--- config.mk ---
export PLATFORM = asap7
export DESIGN_NAME = huffman_encoder
export DESIGN_NICKNAME = d
export VERILOG_FILES = /design/src/rtl/huffman_encoder.sv
export SDC_FILE = /design/constraint.sdc
export NUM_CORES = 1
export LEC_CHECK = 0
export ABC_AREA = 1
export BUFFER_PORTS_ARGS = -buffer_cell BUFx2_ASAP7_75t_R
export CORE_MARGIN = 1
export CORE_UTILIZATION = 25
export CORNER = TC
export CTS_BUF_LIST = BUFx8_ASAP7_75t_R
export DETAILED_ROUTE_END_ITERATION = 8
export PLACE_DENSITY = 0.45
export SYNTH_ARGS = -nofsm -noshare
export SYNTH_HDL_FRONTEND = slang
export SYNTH_SLANG_ARGS = --single-unit
--- constraint.sdc ---
# times in ps, capacitances in fF
create_clock -name clk -period 445 [get_ports clk]
set_input_delay 22.25 -clock clk [delete_from_list [all_inputs] [get_ports clk]]
set_output_delay 22.25 -clock clk [all_outputs]
set_load 5 [all_outputs]
--- src/rtl/huffman_encoder.sv ---
// Fixed-codebook Huffman encoder, one serial bit per cycle, MSB first; HUFFMAN_ENC_ERR_EN adds sym_err.
// Latency 1 (first bit the cycle after acceptance); no downstream backpressure, sym_ready only in IDLE or on code_last.
module huffman_encoder (
    input  logic       clk,
    input  logic       rst,
    input  logic       sym_valid,
    input  logic [2:0] sym,
    output logic       sym_ready,
    output logic       out_bit,
    output logic       out_valid,
    output logic       code_last
`ifdef HUFFMAN_ENC_ERR_EN
    ,
    output logic       sym_err
`endif
);

    typedef enum logic {IDLE = 1'b0, SHIFT = 1'b1} state_t;

    state_t     r_state;
    state_t     w_state_nxt;
    logic [5:0] r_shift;
    logic [5:0] w_shift_nxt;
    logic [2:0] r_cnt;
    logic [2:0] w_cnt_nxt;

    logic [5:0] w_code;
    logic [2:0] w_len;
    logic       w_sym_ok;
    logic       w_accept;
    logic       w_last;

    // Codewords are left-aligned so the next bit to send is always r_shift[5].
    always_comb begin
        w_code   = 6'b000000;
        w_len    = 3'd0;
        w_sym_ok = 1'b1;
        case (sym)
            3'd1:    begin w_code = 6'b000000; w_len = 3'd2; end
            3'd2:    begin w_code = 6'b010000; w_len = 3'd2; end
            3'd3:    begin w_code = 6'b100000; w_len = 3'd2; end
            3'd4:    begin w_code = 6'b110000; w_len = 3'd3; end
            3'd5:    begin w_code = 6'b111000; w_len = 3'd6; end
            3'd6:    begin w_code = 6'b111001; w_len = 3'd6; end
            default: w_sym_ok = 1'b0;
        endcase
    end

    assign w_last    = (r_state == SHIFT) && (r_cnt == 3'd1);
    assign sym_ready = !rst && ((r_state == IDLE) || w_last);
    assign w_accept  = sym_valid && sym_ready;
    assign out_valid = (r_state == SHIFT);
    assign out_bit   = (r_state == SHIFT) && r_shift[5];
    assign code_last = w_last;

    always_comb begin
        w_state_nxt = r_state;
        w_shift_nxt = r_shift;
        w_cnt_nxt   = r_cnt;
        case (r_state)
            IDLE: begin
                if (w_accept && w_sym_ok) begin
                    w_state_nxt = SHIFT;
                    w_shift_nxt = w_code;
                    w_cnt_nxt   = w_len;
                end
            end
            SHIFT: begin
                if (w_last) begin
                    // Back-to-back codewords reload on the last bit with no gap.
                    if (w_accept && w_sym_ok) begin
                        w_shift_nxt = w_code;
                        w_cnt_nxt   = w_len;
                    end else begin
                        w_state_nxt = IDLE;
                        w_shift_nxt = 6'b000000;
                        w_cnt_nxt   = 3'd0;
                    end
                end else begin
                    w_shift_nxt = {r_shift[4:0], 1'b0};
                    w_cnt_nxt   = r_cnt - 3'd1;
                end
            end
            default: begin
                w_state_nxt = IDLE;
                w_shift_nxt = 6'b000000;
                w_cnt_nxt   = 3'd0;
            end
        endcase
    end

    always_ff @(posedge clk) begin
        if (rst) begin
            r_state <= IDLE;
            r_shift <= 6'b000000;
            r_cnt   <= 3'd0;
        end else begin
            r_state <= w_state_nxt;
            r_shift <= w_shift_nxt;
            r_cnt   <= w_cnt_nxt;
        end
    end

`ifdef HUFFMAN_ENC_ERR_EN
    logic r_err;

    always_ff @(posedge clk) begin
        if (rst) begin
            r_err <= 1'b0;
        end else begin
            r_err <= w_accept && !w_sym_ok;
        end
    end

    assign sym_err = r_err;
`endif

endmodule
# After elaboration in Yosys (flattened, before gate mapping)
# Cells that the tools add are included.
# W data, S select, Z words.
[op_classes]
addsub = 1
n_eq_ne = 8
muxes = 14
bitwise = 1
reduce_logical = 10
[op_table]
columns = ["op", "n"]
rows = [
  ["$pmux W6 S5", 1],
  ["$mux W6", 3],
  ["$pmux W6 S2", 1],
  ["$eq A3 B3 Y1 const B", 3],
  ["$mux W3", 3],
  ["$pmux W3 S3", 1],
  ["$eq A3 B1 Y1 const B", 2],
  ["$eq A3 B2 Y1 const B", 2],
  ["$pmux W3 S2", 1],
  ["$reduce_or A6 Y1", 1],
  ["$logic_and A1 B1 Y1", 5],
  ["$mux W1", 3],
  ["$reduce_or A3 Y1", 1],
  ["$sub A3 B1 Y3 const B", 1],
  ["$ne A2 B1 Y1 const B", 1],
  ["$pmux W1 S2", 1],
  ["$reduce_or A2 Y1", 1],
  ["$logic_not A1 Y1", 1],
  ["$logic_or A1 B1 Y1", 1],
  ["$not A1 Y1", 1],
]
[totals]
ff_bits = 10
inputBits = 6
output_inout_bits = 4
elab_cells = 37

# Logic depth before layout (Yosys ltp)
# Gate-level depths: netlist of run 1.
[logic_depth]
depth_word = 9
mapped_depth = 8
mapped_depth_nobuf = 7

# Worst setup path after synthesis of run 1
# OpenSTA, ideal clock, no wires.
[synth_timing]
kind = "register to register"
start = "register r_state, in the netlist out_valid"
end = "register r_cnt[0]"
setup_ps = 20.8
t_arrival_ps = 201.9
t_required_ps = 424.2
path_slack_ps = 222.3
path_stages_with_launch = 9
n_path_buf = 1
synth_period_minus_slack_ps = 222.7
path_cell_list = "DFFHQNx1 > BUFx12f > INVx6 > OAI21x1 > NAND2x2 > OAI21x1 > INVx3 > NAND2x1 > AOI21x1"
[synth_between]
elab_chain_len = 8
elab_cells_between_ends = 10
cone_classes = "eq/ne (1); mux (3); bitwise (1); reduce/logical (5)"
[synth_lines]
columns = ["element", "line_no", "text"]
rows = [
  ["start, declared", "20", "state_t r_state;"],
  ["start signal, assigned", "98", "r_state <= w_state_nxt;"],
  ["$logic_and A1 B1 Y1 or $not A1 Y1 (tied branches)", "-", ""],
  ["$logic_or A1 B1 Y1", "50", "assign sym_ready = !rst && ((r_state == IDLE) || w_last);"],
  ["$logic_and A1 B1 Y1", "50", ""],
  ["$logic_and A1 B1 Y1", "51", "assign w_accept = sym_valid && sym_ready;"],
  ["$logic_and A1 B1 Y1", "62, 71", ""],
  ["$mux W3", "71", "if (w_accept && w_sym_ok) begin"],
  ["$mux W3", "69", "if (w_last) begin"],
  ["$pmux W3 S2", "60", "case (r_state)"],
  ["end signal, assigned", "100", "r_cnt <= w_cnt_nxt;"],
  ["end, declared", "24", "logic [2:0] r_cnt;"],
]
# Several ways; a longest one is shown, not always the timed one.
# A chain may end at the register's enable or synchronous reset.

# Worst setup path in the final report of run 1
[layout_timing]
start = "register r_state, in the netlist out_valid"
end = "output port sym_ready"
[layout_between]
elab_chain_len = 3
elab_cells_between_ends = 4
cone_classes = "bitwise (1); reduce/logical (3)"
[layout_lines]
columns = ["element", "line_no", "text"]
rows = [
  ["$logic_and A1 B1 Y1 or $not A1 Y1 (tied branches)", "-", ""],
  ["$logic_or A1 B1 Y1 (*)", "50", ""],
  ["$logic_and A1 B1 Y1 (*)", "50", ""],
  ["end, declared", "8", "output logic sym_ready,"],
]
# Mark *: on every way between the ends. The rest lies on a longest branch, timed or not.

==> flow_summary.yaml, run 1 <==
job:
  cap_violations: 0
sta:
  fin_crit_ps: 261
  max_freq_mhz: 3840
  hold_viol_final: 0
  finalSetupTns_ps: 0
  setup_viol: 0
  whs_ps: 4.83
  rsz0062_at_grt: "no"
  timing.final.crit_share: 0.586
  finClkSkew_ps: 0.891
  worst_pin_slew_ps: 92.8
  slew_headroom: 0.710
  slew_viol_final: 0
setup_path:
  required_ps: 423
  crit_arrival_ps: 238
  setup.worst_path.end_class: "output pin"
  reg2reg_depth: 7
  crit_path_max_fanout: 6
  ff2ff_setup_slack_ps: 201
  critPathLaunchType: "flip-flop"
  startpoint: "out_valid"
  path_class: "reg -> out"
  r2r-start: "out_valid"
  endpoint: "sym_ready"
  regToRegEndpoint: "r_shift[2]"
placed_design:
  dpl.cell_count: 131
  gp_congestion: 0.470
  hpwl_um: 126
  numPortBuffers: 9
global_routing:
  grt_pass1_vias: 622
  grt_start_max_net_pins: 9
  grt_pass1_wl_um: 262
  grt.overflow.total: 0
  grt.total_usage: 0.0322
cells_and_area:
  final_cells: 135
  nNetsFinal: 98
  fillers: 188
  antenna_cells: 0
  syn_to_final_growth_pct: 22.4
  regArea_sq_um: 2.92
  multi_input_area_sq_um: 5.48
  drive_gt1_frac: 0.297
floorplanning:
  fp.dieArea_sq_um: 67.6
  dieWidth_um: 8.22
  initial_utilization: 0.265
  io_pins: 10
  die_h_um: 8.22
  core_area_sq_um: 36.6
  rows: 22
logic_synthesis:
  synth_seq_area_share: 0.301
  syn_area_per_cell_sq_um: 0.120
  syn-num-nets: 87
  yosys_most_used_dff: "DFFHQNx1"
  synth_simple_gate_area_frac: 0.271
  ys_warn_count: 1
  synth_common_cells: "AOI21x1, INVx1, NAND2x1"
  synth.most_common_cell: "AOI21x1"
  synth_compound_area_frac: 0.279
  synth_comb_area_leader: "compound AO/OA/AOI/OAI gates"
  synthXorXnorAreaFrac: 0.0166
  syn_area_sq_um: 9.68
  synth_cells: 81
  async_flop_share: 0
  synthTopCellsByArea: "DFFHQNx1, AOI21x1, NAND2x1"
  synth_largest_area_cell: "DFFHQNx1"
  ys_seq_elements: 10
  synth_top_area_frac: 0.301
  synth.distinct_cells: 23
  synth_fa_ha_area_frac: 0
drt:
  vias_per_cell: 4.62
  drt_pass1_iterations: 2
  vias: 624
  drt_wl_total_um: 151
  first_iter_violations: 5
  ant_nets: 0
  drc: 0
  wire_per_inst_um: 1.12
min_path:
  hp-class: "in -> reg"
  holdPathStages: 2
clocking:
  cts_setup_buffers: 0
  cts_made_buffers: 3
  ctsHoldBuffers: 0
  root_buffer: "BUFx8"
  cts_tree: "built"
  clock_path_buffers: 2
  worstSkewPairLatency_ps: 42
  clock-sinks: 10
  cts_resized: 0
  clkTransAtPathRegs_ps: 11
  h-tree-depth: 1
power_and_ir_drop:
  finalPower_w: 0.0000887
  ir_worst_vdd_v: 0.00149
  power_density_nw_per_um2: 7480
  power.leakage_nw: 9.48
outcome:
  run_status: "finished, final reports clean"
-- where the power goes --
group          total [W]  switching (W)  leakage (nW)  internal [W]
registers      0.0000312     0.00000188          2.22     0.0000294
clock network  0.0000407      0.0000105         0.955     0.0000303
logic          0.0000167      0.0000104          6.30    0.00000628
total          0.0000887      0.0000228          9.48     0.0000659
-- worst max-delay path, cell delays in order, from the launching register on --
cell and delay [ps]:
DFFHQNx1 86, INVx6 17, OAI21x1 26, NAND2x2 25
INVx1 12, BUFx2 28
-- worst min-delay path by stage --
| stage | slack, ps | start | to |
|---|---|---|---|
| 2_1_floorplan | 39 | rst | r_cnt[0] |
| 3_3_place_gp | 51 | rst | r_cnt[0] |
| 3_5_place_dp | 51 | rst | r_shift[5] |
| 4_1_cts | 6 | rst | r_shift[5] |
| 5_1_grt | 7 | rst | r_shift[5] |
| 6_report | 5 | rst | r_shift[5] |
-- registers in the layout (all words and copies together) (netlist names) --
signal     count
r_cnt          3
r_shift        6
out_valid      1
-- cell type report --
class,count,share of cell area
inverter,16,0.0689
timing repair buffer,9,0.0554
multi-input combinational,52,0.462
tap,44,0.108
sequential,10,0.246
clock buffer,4,0.0590
-- cell usage in the layout, fill, tap and decap left out, drive strengths merged --
| master | n |
|---|---|
| XOR2 | 1 |
| INV | 16 |
| AND2 | 1 |
| NOR3 | 1 |
| BUF | 13 |
| NAND2 | 13 |
| OR3 | 1 |
| AO21 | 1 |
| OA21 | 5 |
| DFFHQN | 10 |
| NOR2 | 6 |
| AOI21 | 14 |
| OR2 | 2 |
| OAI21 | 4 |
| AND3 | 2 |
| NAND3 | 1 |
-- per-layer routing --
metal / global-route usage / routed length [um] / vias to the layer above
M7: 0 / 0 / -
M6: 0 / 0 / 0
M5: 0.0232 / 9 / 0
M4: 0.0147 / 6 / 10
M3: 0.0548 / 69 / 17
M2: 0.0681 / 66 / 325
M1: - / - / 272
-- cell families after synthesis --
| logic type | after synthesis |
|---|---|
| xor gates and xnor gates | 1 |
| DFF | 10 |
| and+or+nand+nor | 27 |
| AOI/OAI and AO/OA | 24 |
| buffers and inverters | 19 |
-- metrics by stage --
stage / util / setup WS [ps] / instance area [sq um]
floorplan: - / 222 / 9.68
global placement: 0.305 / 199 / 11.2
detailed placement: 0.305 / 194 / 11.2
CTS: 0.324 / 182 / 11.9
global route: 0.324 / 175 / 11.9
finish: 0.324 / 184 / 11.9
Power figures use the tool's default switching activity.
==> run 2, diff against run 1 <==
--- a/config.mk
+++ b/config.mk
@@ -5,14 +5,14 @@
 export SDC_FILE = /design/constraint.sdc
 export NUM_CORES = 1
 export LEC_CHECK = 0
-export ABC_AREA = 1
+export ABC_AREA = 0
 export BUFFER_PORTS_ARGS = -buffer_cell BUFx2_ASAP7_75t_R
 export CORE_MARGIN = 1
 export CORE_UTILIZATION = 25
 export CORNER = TC
 export CTS_BUF_LIST = BUFx8_ASAP7_75t_R
 export DETAILED_ROUTE_END_ITERATION = 8
-export PLACE_DENSITY = 0.45
+export PLACE_DENSITY = 0.47
 export SYNTH_ARGS = -nofsm -noshare
 export SYNTH_HDL_FRONTEND = slang
 export SYNTH_SLANG_ARGS = --single-unit
==> constraint.sdc (replaced) <==
# times in ps, capacitances in fF
create_clock -name clk -period 210 [get_ports clk]
set_input_delay 10.5 -clock clk [delete_from_list [all_inputs] [get_ports clk]]
set_output_delay 10.5 -clock clk [all_outputs]
set_load 5 [all_outputs]
==> run 2 against run 1 <==
Net effect:
- flip-flop and latch count unchanged
- register-to-register slack worse by 190 ps
- global-route usage up 0.075 points
- sequential share of layout area up 0.061 points
- via count up 0.48%
- clock power up 110%
- utilization rose by 3.3 points
- critical endpoint is now code_last
- routed wire length fell by 0.66%
- final area decreased by 0.25%
==> flow_summary.yaml, run 2 <==
power_and_ir_drop:
  comb_power_share: 0.252
  power_density_nw_per_um2: 17200
  swShare: 0.238
  power.net_switching_w: 0.0000482
  p_seq_frac: 0.331
  p_int_w: 0.000155
  power_frac_clock: 0.417
  power.leakage_nw: 9.80
  ir_worst_vdd_v: 0.0115
min_path:
  holdPathStages: 2
  hp-class: "in -> reg"
  worstHoldStart: "rst"
  hold_path_end: "out_valid"
sta:
  setup_viol: 0
  timing.final.crit_share: 0.971
  max_freq_mhz: 4910
  fin_crit_ps: 204
  rsz0062_at_grt: "yes"
  slew_viol_final: 0
  hold_viol_final: 0
  whs_ps: 2.77
  slew_headroom: 0.798
  worst_pin_slew_ps: 64.8
  finClkSkew_ps: 1.11
logic_synthesis:
  synth.distinct_cells: 26
  ys_seq_elements: 10
  async_flop_share: 0
  syn_area_sq_um: 8.66
  syn_area_per_cell_sq_um: 0.133
  synth_largest_area_cell: "DFFHQNx1"
  synth_common_cells: "DFFHQNx1, INVx1, NOR2x1"
  synthTopCellsByArea: "DFFHQNx1, NOR2x1, OA21x2"
  yosys_most_used_dff: "DFFHQNx1"
  ys_warn_count: 1
  synth_top_area_frac: 0.337
  synth_seq_area_share: 0.337
  synth_cells: 65
  syn-num-nets: 71
  synth.most_common_cell: "DFFHQNx1"
floorplanning:
  dieWidth_um: 7.89
  io_pins: 10
  fp.dieArea_sq_um: 62.2
  core_area_sq_um: 33.1
  initial_utilization: 0.262
  rows: 21
  die_h_um: 7.89
global_routing:
  grt_start_max_net_pins: 12
  grt.overflow.total: 0
  grt_pass1_vias: 583
  grt_pass1_wl_um: 255
  grt.total_usage: 0.0330
placed_design:
  hpwl_um: 119
  placed_area_sq_um: 10.9
  gp_congestion: 0.457
  numPortBuffers: 9
clocking:
  root_buffer: "BUFx8"
  worstSkewPairLatency_ps: 42
  h-tree-depth: 1
  ctsHoldBuffers: 0
  clock-sinks: 10
  cts_tree: "built"
  cts_made_buffers: 3
  clkTransAtPathRegs_ps: 11
  clock_path_buffers: 2
drt:
  drt_wl_total_um: 150
  vias_per_cell: 4.94
  drc: 0
  ant_nets: 0
  wire_per_inst_um: 1.18
  route.m3.wl_um: 66
  wl_m4_um: 13
  first_iter_violations: 21
  vias: 627
  wl_m2_um: 69
  drt_pass1_iterations: 2
setup_path:
  ff2ff_setup_slack_ps: 8
  reg2reg_depth: 5
  regToRegEndpoint: "r_cnt[2]"
  setup.worst_path.end_class: "output pin"
  crit_path_max_fanout: 2
  crit_arrival_ps: 193
  required_ps: 200
  path_class: "reg -> out"
  r2r-start: "r_cnt[2]"
  critPathLaunchType: "flip-flop"
cells_and_area:
  antenna_cells: 0
  syn_to_final_growth_pct: 36.5
  drive_gt1_frac: 0.494
  nNetsFinal: 92
  largest_register_ffs: 6
  fillers: 168
  final_common_cell: "BUFx3"
  fin_area_sq_um: 11.8
  final_cell_mix: "BUFx3, DFFHQNx1, INVx1, NOR2x1, BUFx2"
  regMostFlops: "r_shift"
outcome:
  run_status: "finished, final reports clean"
job:
  cap_violations: 0
==> run 2: per-stage QoR <==
step / setup WS (ps) / util / total power [W] / instances / setup TNS, ps
finish: 6.18 / 0.358 / 0.000203 / 127 / 0
global route: -0.479 / 0.358 / 0.000209 / 127 / -0.731
CTS: 1.08 / 0.354 / 0.000204 / 126 / 0
detailed placement: 3.83 / 0.329 / 0.000118 / 121 / 0
global placement: 4.92 / 0.329 / 0.000118 / 121 / 0
floorplan: -14.6 / - / 0.000104 / 65 / -67.4
==> run 2: critical path, stage by stage (launching register included) <==
cell and delay [ps]:
DFFHQNx1 55, NAND2x1 14, BUFx3 21, OR3x1 28
INVx1 9, BUFx3 23
==> run 2: worst max-delay path by stage <==
stage                         start        end  slack [ps]  depth (start not counted)
final                      r_cnt[1]  code_last           6                          5
after floorplan           out_valid   r_cnt[2]         -15                          5
after CTS                  r_cnt[1]  code_last           1                          5
after global placement       sym[1]   r_cnt[0]           5                          6
after global routing       r_cnt[1]  code_last        -0.5                          5
after detailed placement     sym[1]   r_cnt[0]           4                          6
==> run 2: repair_timing <==
action,in CTS,in global routing
setup buffers,1,1
setup endpoints to repair,1,3
pin swaps,2,0
resized for setup,2,1
==> run 2: logic make-up after synthesis <==
kind of cell | after synthesis | synth area share
compound gates | 20 | 0.274
xor+xnor | 3 | 0.0556
buf+inv | 11 | 0.0842
flops | 10 | 0.337
simple gates | 21 | 0.249
==> run 2: cell type report <==
cell class                 instances  area (sq um)  area share
inverter                           8         0.379      0.0321
tap                               42          1.22       0.104
multi-input combinational         44          5.02       0.424
timing repair buffer              19          1.59       0.134
clock buffer                       4         0.700      0.0592
sequential                        10          2.92       0.247
==> run 2: per-layer routing <==
metal / global-route usage / vias up / share of wire
M1: - / 269 / -
M2: 0.0815 / 329 / 0.46
M3: 0.0585 / 25 / 0.44
M4: 0.0215 / 4 / 0.087
M5: 0 / 0 / 0.0067
M6: 0 / 0 / 0
M7: 0 / - / 0
==> run 2: power groups by stage <==
| stage | combinational, W | sequential (W) | clock, W |
|---|---|---|---|
| after floorplan | 0.0000333 | 0.0000705 | 0 |
| after global placement | 0.0000494 | 0.0000686 | 0 |
| after detailed placement | 0.0000492 | 0.0000686 | 0 |
| after CTS | 0.0000507 | 0.0000672 | 0.0000858 |
| after global routing | 0.0000538 | 0.0000674 | 0.0000878 |
| final | 0.0000512 | 0.0000671 | 0.0000845 |
==> run 3, diff against run 2 <==
--- a/config.mk
+++ b/config.mk
@@ -8,11 +8,12 @@
 export ABC_AREA = 0
 export BUFFER_PORTS_ARGS = -buffer_cell BUFx2_ASAP7_75t_R
 export CORE_MARGIN = 1
-export CORE_UTILIZATION = 25
+export CORE_UTILIZATION = 39
 export CORNER = TC
 export CTS_BUF_LIST = BUFx8_ASAP7_75t_R
 export DETAILED_ROUTE_END_ITERATION = 8
-export PLACE_DENSITY = 0.47
+export GPL_TIMING_DRIVEN = 0
+export PLACE_DENSITY = 0.64
 export SYNTH_ARGS = -nofsm -noshare
 export SYNTH_HDL_FRONTEND = slang
 export SYNTH_SLANG_ARGS = --single-unit
==> run 3 against run 2 <==
Net effect:
- setup slack got worse by 5.9 ps
- first-iteration DRC count fell by 90%
- fmax fell by 2.8%
- clock skew fell by 0.40 ps
- routed wire length rose by 7.3%
- clock power rose by 4.0%
- critical endpoint is now r_shift[3]
==> flow_summary.yaml, run 3 (synthesis gave the netlist of run 2 again) <==
drt:
  wire_per_inst_um: 1.38
  drt_wl_total_um: 161
  first_iter_violations: 2
  vias_per_cell: 5.44
  vias: 637
  drt_pass1_iterations: 3
  ant_nets: 0
  drc: 0
setup_path:
  path_class: "reg -> reg"
  path_delay_family: "compound AO/OA/AOI/OAI gates"
  setup.worst_path.end_class: "flip-flop"
  crit_path_max_fanout: 7
  slowest_delay_ps: 55
  crit_arrival_ps: 248
  path_cells: "NAND2x1, OA21x2, NOR3x2, AO32x1, OA211x2"
  required_ps: 248
  crit_buf_inv: 0
  critPathLaunchType: "flip-flop"
  crit_slowest_cell: "DFFHQNx1"
min_path:
  hp-class: "in -> reg"
global_routing:
  grt_pass1_wl_um: 270
  grt_pass1_vias: 628
  grt.overflow.total: 0
  grt_start_max_net_pins: 11
  grt.total_usage: 0.0507
cells_and_area:
  largest_register_ffs: 6
  antenna_cells: 0
  final_cell_mix: "DFFHQNx1, BUFx2, INVx1, NOR2x1"
  final_common_cell: "DFFHQNx1"
  nNetsFinal: 90
  fillers: 117
  fin_area_sq_um: 11.6
  drive_gt1_frac: 0.494
  syn_to_final_growth_pct: 34.2
  regMostFlops: "r_shift"
floorplanning:
  fp.dieArea_sq_um: 45.1
  initial_utilization: 0.406
  dieWidth_um: 6.71
  io_pins: 10
  rows: 17
  core_area_sq_um: 21.3
  die_h_um: 6.71
sta:
  fin_crit_ps: 210
  max_freq_mhz: 4770
  slew_viol_final: 0
  slew_headroom: 0.828
  rsz0062_at_grt: "yes"
  worst_pin_slew_ps: 55.0
  timing.final.crit_share: 0.999
  hold_viol_final: 0
  setup_viol: 0
  finClkSkew_ps: 0.713
clocking:
  clock_path_buffers: 2
  worstSkewPairLatency_ps: 42
  clkTransAtPathRegs_ps: 12
  root_buffer: "BUFx8"
  h-tree-depth: 1
  cts_tree: "built"
  clock-sinks: 10
  cts_made_buffers: 3
placed_design:
  hpwl_um: 110
  gp_congestion: 0.479
  numPortBuffers: 8
  placed_area_sq_um: 10.2
power_and_ir_drop:
  ir_worst_vdd_v: 0.00496
  finalPower_w: 0.000205
  power_density_nw_per_um2: 17600
  power.leakage_nw: 9.96
outcome:
  run_status: "finished, final reports clean"
job:
  cap_violations: 0
run 3: power breakdown:
group | leakage [nW] | internal (W) | switching [W]
Clock | 0.955 | 0.0000642 | 0.0000237
Sequential | 2.29 | 0.0000641 | 0.00000403
Combinational | 6.71 | 0.0000254 | 0.0000236
Total | 9.96 | 0.000154 | 0.0000513
run 3: path summary, 6_finish.rpt:
kind	slack [ps]	depth (start not counted)	from	to
max	0.3	5	r_cnt[1]	r_shift[3]
max reg2reg	0.3	5	r_cnt[1]	r_shift[3]
min	12	3	sym[2]	r_shift[0]
min reg2reg	67	2	r_shift[2]	r_shift[2]
run 3: layer usage:
layer | wire (um) | share of wire | global-route usage
M6 | 0 | 0 | 0
M4 | 14 | 0.087 | 0.0194
M7 | 0 | 0 | 0
M2 | 65 | 0.40 | 0.107
M5 | 8 | 0.050 | 0.0308
M3 | 73 | 0.45 | 0.0937
run 3: cell type report:
class	count	area, sq um	share of cell area
sequential	10	2.93	0.252
tap	34	0.991	0.0853
buffer	3	0.365	0.0314
multi-input combinational	44	5.02	0.432
inverter	8	0.379	0.0326
timing repair buffer	14	1.24	0.107
clock buffer	4	0.700	0.0602
run 3: per-stage QoR:
step / hold slack [ps] / TNS [ps] / std cells / setup slack, ps / util
global placement: 56.5 / -105 / 107 / -22.2 / 0.481
finish: 11.8 / 0 / 117 / 0.304 / 0.545
floorplan: 32.0 / -67.4 / 65 / -14.6 / -
global route: 13.0 / -28.2 / 117 / -9.68 / 0.545
detailed placement: 56.9 / -114 / 107 / -23.0 / 0.481
CTS: 11.4 / -1.94 / 117 / -1.54 / 0.544
run 3: worst reg2reg max path, stage delays in order (launching register included):
cell	delay, ps
DFFHQNx1	55
NAND2x1	25
OA21x2	36
NOR3x2	23
AO32x1	35
OA211x2	31
run 3: what timing repair did:
item / CTS / global route
resized for setup: 3 / 1
setup buffers: 6 / 0
pin swaps: 2 / 5
hold buffers: 0 / 0
endpoints found under the setup margin: 7 / 6
